**config.mk**
```make
export PLATFORM = ihp-sg13g2
export DESIGN_NAME = mem_access_ctrl
export DESIGN_NICKNAME = d
export VERILOG_FILES = /design/src/rtl/wisc_mem_pkg.sv /design/src/rtl/mem_write_buffer.sv /design/src/rtl/mem_access_ctrl.sv
export SDC_FILE = /design/constraint.sdc
export NUM_CORES = 1
export LEC_CHECK = 0
export ABC_AREA = 1
export BUFFER_PORTS_ARGS = -buffer_cell sg13g2_buf_2
export CAP_MARGIN = 20
export CORE_MARGIN = 20
export CORE_UTILIZATION = 35
export CTS_CLUSTER_DIAMETER = 30
export DETAILED_ROUTE_END_ITERATION = 6
export GPL_TIMING_DRIVEN = 0
export PLACE_DENSITY = 0.66
export SLEW_MARGIN = 25
export SYNTH_ARGS = -nofsm -noshare
export SYNTH_HDL_FRONTEND = slang
export SYNTH_SLANG_ARGS = --single-unit
```
**constraint.sdc**
```tcl
create_clock -name clk -period 3.5 [get_ports clk]
set_input_delay 0.35 -clock clk [delete_from_list [all_inputs] [get_ports clk]]
set_output_delay 0.35 -clock clk [all_outputs]
set_load 0.02 [all_outputs]
```
**src/rtl/wisc_mem_pkg.sv**
```systemverilog
// Shared types and defaults for the MEM-stage data-memory access controller.
// Optional feature macro: MEM_WBUF_EN (adds the DRAIN state for the posted write buffer).
package wisc_mem_pkg;

  localparam int unsigned DW_DEF          = 16;
  localparam int unsigned TIMEOUT_CYC_DEF = 64;

  // Sticky error vector layout
  localparam int unsigned ERR_W        = 2;
  localparam int unsigned ERR_CONFLICT = 0;
  localparam int unsigned ERR_TIMEOUT  = 1;

`ifdef MEM_WBUF_EN
  typedef enum logic [2:0] {
    IDLE    = 3'd0,
    REQ     = 3'd1,
    WAIT_RD = 3'd2,
    DONE    = 3'd3,
    DRAIN   = 3'd4
  } mac_state_t;
`else
  typedef enum logic [1:0] {
    IDLE    = 2'd0,
    REQ     = 2'd1,
    WAIT_RD = 2'd2,
    DONE    = 2'd3
  } mac_state_t;
`endif

endpackage

```
**src/rtl/mem_write_buffer.sv**
```systemverilog
// One-entry posted write buffer for the MEM stage (used only with MEM_WBUF_EN).
// Ports: clk, rst_n; load_i captures addr_i/data_i; clr_i invalidates (load wins);
//        lookup_addr_i compared against the held entry -> hit_c_o (combinational);
//        valid_o/addr_o/data_o are the registered entry.
module mem_write_buffer #(
  parameter int unsigned DW = 16
) (
  input  logic          clk,
  input  logic          rst_n,
  input  logic          load_i,
  input  logic          clr_i,
  input  logic [DW-1:0] addr_i,
  input  logic [DW-1:0] data_i,
  input  logic [DW-1:0] lookup_addr_i,
  output logic          valid_o,
  output logic [DW-1:0] addr_o,
  output logic [DW-1:0] data_o,
  output logic          hit_c_o
);

  logic          valid_q;
  logic [DW-1:0] addr_q;
  logic [DW-1:0] data_q;

  // Entry registers; a reload in the same cycle as a drain keeps the entry valid
  always_ff @(posedge clk or negedge rst_n) begin
    if (!rst_n) begin
      valid_q <= 1'b0;
      addr_q  <= '0;
      data_q  <= '0;
    end else if (load_i) begin
      valid_q <= 1'b1;
      addr_q  <= addr_i;
      data_q  <= data_i;
    end else if (clr_i) begin
      valid_q <= 1'b0;
    end
  end

  assign valid_o = valid_q;
  assign addr_o  = addr_q;
  assign data_o  = data_q;
  assign hit_c_o = valid_q && (addr_q == lookup_addr_i);

endmodule

```
**src/rtl/mem_access_ctrl.sv**
```systemverilog
// MEM-stage responder: runs the data-memory request/grant/rvalid handshake for
// loads and stores from EX/MEM and freezes the pipeline (pipe_adv=0) meanwhile.
// Optional feature macro: MEM_WBUF_EN (zero-stall posted stores via mem_write_buffer).
// Ports: clk, rst_n; memread/memwrite/addr/wdata from EX/MEM; pipe_adv (combinational);
//        rdata (last load data); mem_req/mem_we/mem_addr/mem_wdata/mem_gnt/mem_rvalid/
//        mem_rdata memory port; err sticky {timeout, rd_wr_conflict}.
module mem_access_ctrl
  import wisc_mem_pkg::*;
#(
  parameter int unsigned DW          = DW_DEF,
  parameter int unsigned TIMEOUT_CYC = TIMEOUT_CYC_DEF
) (
  input  logic             clk,
  input  logic             rst_n,
  input  logic             memread,
  input  logic             memwrite,
  input  logic [DW-1:0]    addr,
  input  logic [DW-1:0]    wdata,
  output logic             pipe_adv,
  output logic [DW-1:0]    rdata,
  output logic             mem_req,
  output logic             mem_we,
  output logic [DW-1:0]    mem_addr,
  output logic [DW-1:0]    mem_wdata,
  input  logic             mem_gnt,
  input  logic             mem_rvalid,
  input  logic [DW-1:0]    mem_rdata,
  output logic [ERR_W-1:0] err
);

  localparam int unsigned WD_W = (TIMEOUT_CYC > 2) ? $clog2(TIMEOUT_CYC) : 1;

  mac_state_t       state_q, state_d;
  logic             mem_req_q, mem_req_d;
  logic             mem_we_q, mem_we_d;
  logic [DW-1:0]    mem_addr_q, mem_addr_d;
  logic [DW-1:0]    mem_wdata_q, mem_wdata_d;
  logic [DW-1:0]    rdata_q, rdata_d;
  logic [ERR_W-1:0] err_q, err_d;
  logic [WD_W-1:0]  wd_q, wd_d;
  logic             pipe_adv_c;
  logic             wd_expired_c;

  assign wd_expired_c = (wd_q == WD_W'(TIMEOUT_CYC - 1));

`ifdef MEM_WBUF_EN
  logic          wb_load_c;
  logic          wb_clr_c;
  logic          wb_valid;
  logic [DW-1:0] wb_addr;
  logic [DW-1:0] wb_data;
  logic          wb_hit_c;

  mem_write_buffer #(.DW(DW)) u_wbuf (
    .clk           (clk),
    .rst_n         (rst_n),
    .load_i        (wb_load_c),
    .clr_i         (wb_clr_c),
    .addr_i        (addr),
    .data_i        (wdata),
    .lookup_addr_i (addr),
    .valid_o       (wb_valid),
    .addr_o        (wb_addr),
    .data_o        (wb_data),
    .hit_c_o       (wb_hit_c)
  );
`endif

  // State and registered outputs
  always_ff @(posedge clk or negedge rst_n) begin
    if (!rst_n) begin
      state_q     <= IDLE;
      mem_req_q   <= 1'b0;
      mem_we_q    <= 1'b0;
      mem_addr_q  <= '0;
      mem_wdata_q <= '0;
      rdata_q     <= '0;
      err_q       <= '0;
      wd_q        <= '0;
    end else begin
      state_q     <= state_d;
      mem_req_q   <= mem_req_d;
      mem_we_q    <= mem_we_d;
      mem_addr_q  <= mem_addr_d;
      mem_wdata_q <= mem_wdata_d;
      rdata_q     <= rdata_d;
      err_q       <= err_d;
      wd_q        <= wd_d;
    end
  end

  // Next-state, handshake and watchdog
  always_comb begin
    state_d     = state_q;
    mem_req_d   = mem_req_q;
    mem_we_d    = mem_we_q;
    mem_addr_d  = mem_addr_q;
    mem_wdata_d = mem_wdata_q;
    rdata_d     = rdata_q;
    err_d       = err_q;
    wd_d        = wd_q;
    pipe_adv_c  = 1'b0;
`ifdef MEM_WBUF_EN
    wb_load_c   = 1'b0;
    wb_clr_c    = 1'b0;
`endif

    unique case (state_q)
      IDLE: begin
        if (memread && memwrite) err_d[ERR_CONFLICT] = 1'b1;
`ifdef MEM_WBUF_EN
        if (memwrite) begin
          // Empty buffer absorbs the store without stalling; otherwise drain first
          if (!wb_valid) begin
            wb_load_c  = 1'b1;
            pipe_adv_c = 1'b1;
          end
        end else if (memread && wb_hit_c) begin
          rdata_d = wb_data;
          state_d = DONE;
        end else if (memread && !wb_valid) begin
          state_d     = REQ;
          mem_req_d   = 1'b1;
          mem_we_d    = 1'b0;
          mem_addr_d  = addr;
          mem_wdata_d = wdata;
          wd_d        = '0;
        end else if (!memread) begin
          pipe_adv_c = 1'b1;
        end
        // Drain whenever no load is about to be served from memory or the buffer
        if (wb_valid && !(memread && !memwrite && wb_hit_c)) begin
          state_d     = DRAIN;
          mem_req_d   = 1'b1;
          mem_we_d    = 1'b1;
          mem_addr_d  = wb_addr;
          mem_wdata_d = wb_data;
        end
`else
        if (memread || memwrite) begin
          state_d     = REQ;
          mem_req_d   = 1'b1;
          mem_we_d    = memwrite;
          mem_addr_d  = addr;
          mem_wdata_d = wdata;
          wd_d        = '0;
        end else begin
          pipe_adv_c = 1'b1;
        end
`endif
      end

      REQ, WAIT_RD: begin
        wd_d = wd_q + WD_W'(1);
        if (wd_expired_c) begin
          // Abort: report, release the port, return zero for an abandoned load
          err_d[ERR_TIMEOUT] = 1'b1;
          mem_req_d          = 1'b0;
          if (!mem_we_q) rdata_d = '0;
          state_d            = DONE;
        end else if (state_q == REQ) begin
          if (mem_gnt) begin
            mem_req_d = 1'b0;
            state_d   = mem_we_q ? DONE : WAIT_RD;
          end
        end else if (mem_rvalid) begin
          rdata_d = mem_rdata;
          state_d = DONE;
        end
      end

      DONE: begin
        pipe_adv_c = 1'b1;
        state_d    = IDLE;
      end

`ifdef MEM_WBUF_EN
      DRAIN: begin
        pipe_adv_c = !(memread || memwrite);
        if (mem_gnt) begin
          mem_req_d = 1'b0;
          wb_clr_c  = 1'b1;
          state_d   = IDLE;
          // A store arriving as the entry leaves refills the buffer immediately
          if (memwrite) begin
            wb_load_c  = 1'b1;
            pipe_adv_c = 1'b1;
            if (memread) err_d[ERR_CONFLICT] = 1'b1;
          end
        end
      end
`endif

      default: state_d = IDLE;
    endcase
  end

  assign pipe_adv  = pipe_adv_c && rst_n;
  assign rdata     = rdata_q;
  assign mem_req   = mem_req_q;
  assign mem_we    = mem_we_q;
  assign mem_addr  = mem_addr_q;
  assign mem_wdata = mem_wdata_q;
  assign err       = err_q;

endmodule

```
After elaboration in Yosys (flattened, before gate mapping). Cells that the tools add are included.

Register bits: 60. Input bits: 54. Logic and storage cells: 55.

Add/subtract/negate cells: 1. Equality and inequality tests: 11. Muxes and demuxes: 20. Reductions and logical operators: 14.

Operators with widths (count): 16-bit two-way mux (4); 6-bit one-hot mux with 2 select lines (1); 2-bit two-way mux (5); 4-bit != test, second input constant (2); 2-bit AND reduction (4); 4-bit AND reduction (2); 6-bit by 1-bit adder with 6-bit output, second input constant (1); 6-bit == test, second input constant (1); 1-bit two-way mux (6); 6-bit two-way mux (1); 2-bit != test, second input constant (3); 3-bit != test, second input constant (2); 2-bit one-hot mux with 3 select lines (1); 2-bit == test, second input constant (2); 1-bit one-hot mux with 2 select lines (2); 2-bit nonzero test (2); 3-bit AND reduction (1); 2-bit by 1-bit == test with 1-bit output, second input constant (1); 1-bit logical AND (2); 2-bit logical NOT (1); 2-bit OR reduction (1); 1-bit logical OR (1).

Longest topological paths before layout. Gate-level depths: netlist (run 1).

Depth in word-level cells: 5. Mapped depth: 11. Gate-level depth less buffers: 8.

Worst setup path before layout (run 1). Ideal clock, no wire load.

Path kind: input port to output port. Start point: input memread. End point: output pipe_adv. Data arrival time: 0.789 ns. Required time: 3.150 ns. Setup slack: 2.361 ns. Stages on the path: 5. Buffers on the path: 0. Cell sequence: inv_1 > nand2b_1 > nor2b_1 > nor2b_1 > nor2b_1.

Cells in the longest elaborated chain, start to end: 4.

Ends and longest elaborated chain: start: declaration (RTL line mem_access_ctrl.sv:15) `input logic memread,`; 1-bit logical OR (RTL line mem_access_ctrl.sv:140) `if (memread || memwrite) begin`; 1-bit two-way mux (RTL line mem_access_ctrl.sv:140); 1-bit one-hot mux with 2 select lines (RTL line mem_access_ctrl.sv:108) `unique case (state_q)`; 1-bit logical AND (RTL line mem_access_ctrl.sv:198) `assign pipe_adv = pipe_adv_c && rst_n;`; end: declaration (RTL line mem_access_ctrl.sv:19) `output logic pipe_adv,`.

No other way between the ends.

Worst setup path after layout (run 1).
Start point: register wd_q[0]. End point: register rdata_q[6], in the netlist rdata[6].

Cells in the longest elaborated chain, start to end: 3. Elaborated cells on any way between the ends: 6.

Ends and longest elaborated chain: start: declaration (RTL line mem_access_ctrl.sv:40) `logic [WD_W-1:0] wd_q, wd_d;`; start signal: assignment (RTL line mem_access_ctrl.sv:88) `wd_q <= wd_d;`; 6-bit == test (*) (RTL line mem_access_ctrl.sv:44) `assign wd_expired_c = (wd_q == WD_W'(TIMEOUT_CYC - 1));`; 2-bit != test (no source line) / 2-bit nonzero test (equally long branches); 4-bit AND reduction (no source line); end signal: assignment (RTL line mem_access_ctrl.sv:86) `rdata_q <= rdata_d;`; end: declaration (RTL line mem_access_ctrl.sv:38) `logic [DW-1:0] rdata_q, rdata_d;`.

Mark *: on every way between the ends. The rest lies on a longest branch, timed or not. A chain may end at the register's enable or synchronous reset.

==> summary.txt, run 1 <==
Outcome
  – Outcome: complete, but fails checks
  – Violated checks: max-fanout violations

Layout
  – N_diodes: 0
  – Cell area after layout: 0.00623 mm^2
  – Layout Cells excl Fill: 373
  – Nets@finish: 425
  – Share of layout cells above drive strength 1: 41.0%
  – Area growth, synth to finish: 31.7%
  – Commonest non-fill, non-tap cells in the layout: 110 x buf_2, 60 x dfrbpq_1, 32 x mux2_1
  – Commonest non-fill, non-tap cell in the layout: buf_2

Floorplan
  – Core area: 0.0131 mm^2
  – Core Rows: 30
  – Die ar.: 0.0244 mm^2
  – Starting density of the core: 36.1%
  – TAP cells: 0
  – Die H: 156 um
  – IO Pins: 107
  – Die width: 156 um

Critical path
  – Cell mode on critical path: nand2_2
  – CP endpoint kind: register
  – Worst Path Required: 3.71 ns
  – CP Launch Type: register
  – Crit path launch: wd_q[0]
  – Kind of critical path: reg2reg
  – Worst Reg2Reg Path Length in Cells: 11
  – Worst path cell trace: nand2_2, nor2b_2, nand3_1, buf_4, o21ai_1, buf_2, nand2_2, buf_8, buf_1, nand2_2, nand2_2
  – Critical Path AT: 1.69 ns
  – Reg2reg setup slack: 2.02 ns
  – Crit-path max cell delay: 0.21 ns
  – Slowest CP cell: dfrbpq_1
  – RR Startpoint: wd_q[0]
  – Crit Path Max Fanout: 8
  – Reg2reg end: rdata[6]

Run
  – Max Cap Viol: 0

Logic synthesis
  – Compound-Gate Fraction of Synth Area: 2.87%
  – Mapped Area: 0.00473 mm^2
  – Synth cell types: 22
  – Mapped Cells: 229
  – Sequential area share after synthesis: 62.1%
  – YS warnings: 1
  – Post-synthesis mux area share: 12.3%
  – Synth top area cells: dfrbpq_1 62%, mux2_1 12%, nand2_2 5.1%, nor2b_1 4.0%, nand3_1 3.8%
  – Ys flop type: dfrbpq_1
  – Post-synthesis simple-gate area fraction: 19.2%
  – Cell taking the most area after synthesis: dfrbpq_1
  – Avg Cell Area, Syn: 20.7 um^2
  – Main combinational cell family by area after synthesis: simple AND/OR/NAND/NOR gates
  – XOR/XNOR Fraction of Synth Area: 0%
  – Post-synth top area share: 62.1%
  – Synth Register Bits: 60
  – Net Count, Synth: 283

Clocking
  – Clk Tree Root Cell: buf_4
  – Sink Count: 60
  – Post-CTS setup buffer count: 0
  – CTS tree: built
  – H-tree levels: 4
  – Hold_buf cts: 0
  – Resized cells post-CTS: 0
  – Cts bufs inserted: 17
  – Worst skew pair latency: 0.33 ns
  – Clock slew at reported path FFs: 0.03 ns
  – CTS Buffer Depth: 2

Global routing
  – Gr usage total: 5.81%
  – Global-route wire length before repair: 15200 um
  – Largest net degree at the start of global routing: 17
  – Vias in the first global route: 2193
  – Overflow after GRT: 0
  – Initial antenna violation count: 0

STA
  – Fmax: 0.676 GHz
  – Tmin final: 1.48 ns
  – Setup violators final: 0
  – Max-fanout violation count: 1
  – Final Hold Vio Count: 0
  – Setup Skew: 0.00468 ns
  – Final Hold Slack: 0.213 ns
  – Max-slew headroom at the worst pin: 89.0%
  – RSZ-0062 raised after global routing: no
  – Total negative slack: 0 ns
  – Final worst-path cycle share: 42.3%
  – Least-Margin Pin Slew: 0.276 ns
  – Slew Limit Fails: 0

Hold path
  – Hold depth: 3
  – Hold_sp: memread
  – WHS Endpoint: err[0]
  – Worst hold path class: in2reg

Drt
  – WL per Instance: 27.2 um
  – Initial DRT Pass Iterations: 2
  – Via count: 1914
  – WL final: 10100 um
  – Starting DRT DRC Count: 51
  – DRC Markers: 0
  – Routed Antenna Nets: 0
  – Drt via density: 5.13

Placement
  – Detail Placement HPWL: 8260 um
  – # port buffers: 106
  – Final Wtd Congestion: 0.554
  – Placed cells: 352
  – Cell Area, Placed: 0.00582 mm^2

Power
  – Pleak: 470 nW
  – Pwr dens: 467 mW/mm^2
  – Maximum resistive drop on vdd: 0.00627 V
[worst max-delay path, delay by kind of cell, from the launching register on]
kind	cells	cell delay (ns)
AOI/OAI and AO/OA	1	0.08
DFF	1	0.21
buffers and inverters	4	0.56
and+or+nand+nor	6	0.49
[layout make-up]
type / instances / area (um^2)
buffer: 9 / 96.2
clock buffer: 17 / 392
multi-input combinational: 147 / 1630
sequential: 60 / 2940
timing repair buffer: 123 / 1090
clock inverter: 4 / 21.8
inverter: 13 / 70.8
fill: 787 / 6890
[per-layer routing]
layer   wire, um  share of wire, %  track usage [%]  up-vias
Metal1         -                 -                -     1086
Metal2      5640                56             14.4      824
Metal3      4500                44             9.41        4
Metal4         8             0.079                0        0
Metal5         0                 0                0        -
[cell usage after synthesis, types with 2 or more instances]
master and number:
dfrbpq_1 60, mux2_1 32, nand2_1 24, nand2_2 22
nor2b_1 21, nand3_1 20, inv_1 13, a21oi_1 6
nor2_1 6, o21ai_1 6, buf_2 4, buf_1 3
nand2b_1 2, nor3_1 2
[where the power goes]
group          internal, mW  switching [mW]  total [mW]
Combinational         0.420           0.468       0.888
Sequential             1.37           0.110        1.48
Clock                 0.347           0.194       0.541
[state kept, by name, summed over array words and instances (netlist names)]
register and cells:
err 2, mem_addr 16, mem_req 1, mem_wdata 16, mem_we 1, rdata 16, state_q 2, wd_q 6
[cells by family (layout without fill, tap and decap cells)]
logic type / count (synthesis) / count (layout)
buffers and inverters: 22 / 166
AO/OA/AOI/OAI: 14 / 14
multiplexers: 32 / 32
AND/OR/NAND/NOR: 101 / 101
flip-flops: 60 / 60
[per-stage QoR]
stage	total power, mW	util, %	worst slack [ns]
2_1_floorplan	2.03	-	2.36
5_1_grt	3.06	47.5	1.86
4_1_cts	2.95	47.5	1.99
3_3_place_gp	2.36	43.4	1.80
6_report	2.91	47.5	2.02
3_5_place_dp	2.40	44.4	2.01
[worst max-delay path by stage]
stage / endpoint / slack [ns]
4_1_cts: rdata[7] / 1.99
2_1_floorplan: pipe_adv / 2.36
3_5_place_dp: rdata[7] / 2.01
5_1_grt: rdata[7] / 1.86
3_3_place_gp: pipe_adv / 1.80
6_report: rdata[6] / 2.02
Power figures use the tool's default switching activity.
==> inputs of run 2 (changes only) <==
Clock period 3.5 ns to 1.38 ns, I/O delays scaled along.
==> run 2 against run 1 <==
  * The run still ends with max-fanout violations unresolved
  * Clock skew about the same
  * Clock power rose to 2.5 times the previous value
  * Cell area up 10%
  * Wire length up 7.1%
  * Critical path depth fell by 3
  * Sequential power rose to 2.5 times the previous value
  * Largest cell class unchanged
==> summary.txt, run 2 (synthesis results as in run 1) <==
Layout
  – Commonest non-fill, non-tap cell in the layout: buf_2
  – Nets@finish: 466
  – # fillers: 758
  – N_diodes: 0
  – Core Util, Final: 52.3%
  – Commonest non-fill, non-tap cells in the layout: 111 x buf_2, 59 x dfrbpq_1, 33 x dlygate4sd3_1
  – Area growth, synth to finish: 44.9%
  – Share of layout cells above drive strength 1: 38.4%

Drt
  – DRC Markers: 0
  – Routed Metal2 length: 6260 um
  – Initial DRT Pass Iterations: 4
  – Metal4 wire len: 22 um
  – Via count: 2059
  – Max layer used: Metal4
  – Drt via density: 4.97
  – Metal3 Routed Length: 4590 um
  – WL per Instance: 26.3 um
  – Starting DRT DRC Count: 97
  – WL final: 10900 um
  – Routed Antenna Nets: 0

Hold path
  – Worst hold path class: in2reg
  – Hold_sp: addr[3]

Clocking
  – H-tree levels: 4
  – Sink Count: 60
  – Cts bufs inserted: 17
  – Clock slew at reported path FFs: 0.03 ns
  – Worst skew pair latency: 0.33 ns
  – Clk Tree Root Cell: buf_4
  – CTS Buffer Depth: 2
  – CTS tree: built

Floorplan
  – Core Rows: 30
  – TAP cells: 0
  – IO Pins: 107
  – Die ar.: 0.0244 mm^2
  – Core area: 0.0131 mm^2
  – Die width: 156 um
  – Starting density of the core: 36.1%
  – Die H: 156 um

Critical path
  – CP endpoint kind: register
  – Critical Path AT: 1.49 ns
  – Crit path launch: memread
  – Kind of critical path: in2reg
  – CP Launch Type: input port
  – Worst Path Required: 1.58 ns
  – Crit Path Max Fanout: 8
  – RR Startpoint: state_q[1]

STA
  – Setup violators final: 0
  – Total negative slack: 0 ns
  – Max-slew headroom at the worst pin: 89.8%
  – Final worst-path cycle share: 93.2%
  – Max-fanout violation count: 1
  – Fmax: 0.777 GHz
  – Slew Limit Fails: 0
  – Least-Margin Pin Slew: 0.256 ns
  – Tmin final: 1.29 ns
  – Setup Skew: 0.00447 ns
  – RSZ-0062 raised after global routing: no
  – Final Hold Vio Count: 0

Placement
  – Detail Placement HPWL: 8260 um
  – # port buffers: 106
  – Final Wtd Congestion: 0.554

Power
  – Pwr dens: 1100 mW/mm^2
  – Pleak: 443 nW
  – Maximum resistive drop on vdd: 0.0164 V

Outcome
  – Violated checks: max-fanout violations
  – Outcome: complete, but fails checks

Run
  – Max Cap Viol: 0

Global routing
  – Overflow after GRT: 0
  – Largest net degree at the start of global routing: 17
  – Gr usage total: 6.14%
  – Global-route wire length before repair: 16100 um
  – Vias in the first global route: 2288
  – Initial antenna violation count: 0
[run 2: cell types whose count changed in the layout (fill, tap and decap cells not counted), sizes merged]
cell	before	now
dlygate4sd3	0	33
buf	149	157
[run 2: worst max-delay path, stage by stage]
cell and delay (ns):
dlygate4sd3_1 0.36, buf_2 0.08, inv_1 0.04, nand2b_1 0.07
nand2_1 0.16, buf_1 0.16, buf_1 0.25, mux2_1 0.23
[run 2: stage by stage]
step | hold slack (ns) | instances | power [mW] | instance area (um^2) | setup slack [ns]
final | 0.0243 | 414 | 7.52 | 6860 | 0.0935
after global routing | 0.00276 | 414 | 7.91 | 6860 | 0.00214
after CTS | 0.00133 | 404 | 7.55 | 6740 | 0.00984
after detailed placement | 0.277 | 352 | 6.09 | 5820 | -0.107
after global placement | 0.275 | 335 | 5.99 | 5700 | 0.0993
after floorplan | 0.235 | 229 | 5.16 | 4730 | 0.276
[run 2: layout make-up]
type / count / area [um^2] / share of cell area, %
Sequential cell: 60 / 2940 / 42.9
Timing Repair Buffer: 164 / 1700 / 24.8
Multi-Input combinational cell: 147 / 1630 / 23.8
Clock buffer: 17 / 392 / 5.71
Buffer: 9 / 102 / 1.48
Inverter: 13 / 70.8 / 1.03
Clock inverter: 4 / 21.8 / 0.317
[run 2: final timing paths]
check,end,slack (ns),cells after the start
worst min-delay path,mem_addr[3],0.02,2
worst max register to register,mem_wdata[11],0.13,5
worst max-delay path,mem_wdata[11],0.09,8
min in group asynchronous,mem_addr[5],0.20,2
worst min register to register,err[0],0.28,2
max in group asynchronous,mem_wdata[15],0.64,4
[run 2: timing repair]
action                                  CTS  global route
pin swaps                                 0             1
setup buffers                             1             7
hold buffers                             30             3
hold endpoints to repair                 30             3
endpoints found under the setup margin    8            16
resized for setup                         3             6
[run 2: metal layers]
layer / up-vias / GRT usage (%)
Metal3: 10 / 9.37
Metal2: 878 / 16.0
Metal1: 1171 / -
Metal5: - / 0
Metal4: 0 / 0
[run 2: report_power, final]
group	switching, mW	internal [mW]	total, mW
Sequential	0.291	3.48	3.77
Clock	0.490	0.879	1.37
Combinational	1.22	1.16	2.38
==> inputs of run 3 (changes only) <==
Settings changed: CORE_MARGIN 20 to not set, PLACE_DENSITY 0.66 to 0.69.
Clock period 1.38 ns to 1.09 ns, I/O delays scaled along.
==> run 3 against run 2 <==
  * The flow finishes with violations (max-fanout violations, negative setup slack)
  * Die area is 6.3% lower
  * Hold slack got worse by 0.0015 ns
  * Clock skew about the same
  * Critical path depth is 3 higher
  * Highest routed layer is now Metal5
  * Register-to-register slack worse by 0.21 ns
  * Via count up 14%
==> summary.txt, run 3 (synthesis results as in run 1) <==
Critical path
  – Cell mode on critical path: nand2_2
  – Critical path depth: 11
  – CP endpoint kind: register
  – Kind of critical path: reg2reg
  – CP Launch Type: register
  – Crit-path max cell delay: 0.19 ns
  – Crit Path Max Fanout: 8
  – RR Startpoint: wd_q[1]
  – Setup crit end: rdata[6]
  – Worst Path Required: 1.30 ns
  – Crit-path leading delay family: buffers and inverters
  – Worst Reg2Reg Path Length in Cells: 11
  – Critical Path AT: 1.38 ns
  – Crit path launch: wd_q[1]
  – Reg2reg setup slack: -0.08 ns
  – Reg2reg end: rdata[6]
  – Crit path buf inv count: 4
  – Slowest CP cell: dfrbpq_2
  – Worst path cell trace: nand2_2, nor2b_2, nand3_1, buf_4, o21ai_1, buf_2, nand2_2, buf_8, buf_16, nand2_2, nand2_2

Clocking
  – Sink Count: 60
  – CTS tree: built
  – Worst skew pair latency: 0.33 ns
  – Cts bufs inserted: 17
  – CTS Buffer Depth: 2
  – Clk Tree Root Cell: buf_4
  – H-tree levels: 4
  – Clock slew at reported path FFs: 0.03 ns

Layout
  – Cell area after layout: 0.00734 mm^2
  – Area growth, synth to finish: 55.0%
  – Layout Cells excl Fill: 455
  – N_diodes: 0
  – Area of the multi-input gates: 0.00167 mm^2
  – Nets@finish: 496
  – Commonest non-fill, non-tap cells in the layout: 116 x buf_2, 53 x dfrbpq_1, 52 x buf_1
  – # fillers: 726
  – FF+latch area: 0.00295 mm^2
  – Commonest non-fill, non-tap cell in the layout: buf_2
  – Share of layout cells above drive strength 1: 40.0%

Global routing
  – Global-route wire length before repair: 17300 um
  – Largest net degree at the start of global routing: 17
  – Gr usage total: 6.86%
  – Vias in the first global route: 2484
  – Overflow after GRT: 0
  – Initial antenna violation count: 0

Run
  – Max Cap Viol: 0

Drt
  – WL per Instance: 25.2 um
  – WL final: 11500 um
  – Initial DRT Pass Iterations: 4
  – Drt via density: 5.15
  – Starting DRT DRC Count: 132
  – Via count: 2342
  – Max layer used: Metal5
  – Metal3 Routed Length: 4520 um
  – Routed Antenna Nets: 0
  – Routed Metal2 length: 6710 um
  – Metal4 wire len: 225 um
  – DRC Markers: 0

Floorplan
  – TAP cells: 0
  – Die H: 151 um
  – Starting density of the core: 36.1%
  – Die ar.: 0.0229 mm^2
  – Core area: 0.0131 mm^2
  – Die width: 151 um
  – Core Rows: 30
  – IO Pins: 107

STA
  – Slew Limit Fails: 0
  – Tmin final: 1.17 ns
  – Final Hold Vio Count: 0
  – Setup violators final: 17
  – Final worst setup slack: -0.0753 ns
  – Max-fanout violation count: 1
  – RSZ-0062 raised after global routing: yes
  – Fmax: 0.858 GHz
  – Final worst-path cycle share: 107%
  – Least-Margin Pin Slew: 0.260 ns
  – Setup Skew: 0.00412 ns
  – Total negative slack: -0.941 ns
  – Max-slew headroom at the worst pin: 89.6%

Hold path
  – Hold_sp: mem_rvalid
  – Hold depth: 4
  – Worst hold path class: in2reg

Outcome
  – Violated checks: max-fanout violations, negative setup slack
  – Outcome: complete, but fails checks

Placement
  – Cell Area, Placed: 0.00582 mm^2
  – Placed cells: 352
  – Dpl ws: -0.385 ns
  – # port buffers: 106
  – Final Wtd Congestion: 0.550
  – Detail Placement HPWL: 7860 um

Power
  – Pleak: 421 nW
  – Pwr dens: 1370 mW/mm^2
  – Maximum resistive drop on vdd: 0.0232 V
run 3: changes by cell type in the layout (fill, tap and decap cells not counted), sizes merged:
cell / previous run / this run
buf: 157 / 193
dlygate4sd3: 33 / 38
run 3: where the power goes:
| part | switching [mW] | total, mW | internal (mW) |
|---|---|---|---|
| clock network | 0.684 | 1.91 | 1.23 |
| registers | 0.385 | 4.80 | 4.42 |
| logic | 1.66 | 3.33 | 1.66 |
run 3: layout make-up:
class	count	share of cell area, %
Timing Repair Buffer	194	27.6
Clock buffer	28	6.43
Clock inverter	4	0.297
Buffer	9	1.71
Multi-Input combinational cell	147	22.7
Sequential cell	60	40.2
Inverter	13	0.989
run 3: worst reg2reg max path, delay by kind of cell, from the launching register on:
family / cells / stage delay, ns
flops: 1 / 0.19
compound gates: 1 / 0.09
buf+inv: 4 / 0.40
simple gates: 6 / 0.36
run 3: metrics by stage:
| step | util, % | total power [mW] | hold WS [ns] |
|---|---|---|---|
| after floorplan | - | 6.53 | 0.206 |
| after global placement | 43.4 | 7.57 | 0.273 |
| after detailed placement | 44.4 | 7.69 | 0.278 |
| after CTS | 54.9 | 9.97 | 0.00585 |
| after global routing | 55.9 | 10.6 | 0.00122 |
| final | 55.9 | 10.0 | 0.0228 |
run 3: metal layers:
| metal | vias to the layer above | track usage, % |
|---|---|---|
| Metal1 | 1245 | - |
| Metal2 | 1058 | 18.9 |
| Metal3 | 37 | 9.72 |
| Metal4 | 2 | 0 |
| Metal5 | - | 0 |
run 3: how the worst min path moves through the flow:
stage / endpoint
final: state_q[1]
after global routing: rdata[14]
after CTS: rdata[0]
after detailed placement: err[0]
after global placement: err[0]
after floorplan: err[0]
run 3: what timing repair did:
action / in CTS / in global routing
endpoints found under the setup margin: 42 / 46
gates cloned: 0 / 0
setup buffers: 29 / 12
pin swaps: 4 / 7
hold buffers: 35 / 3
gates resized for setup: 23 / 12
hold endpoints to repair: 35 / 3
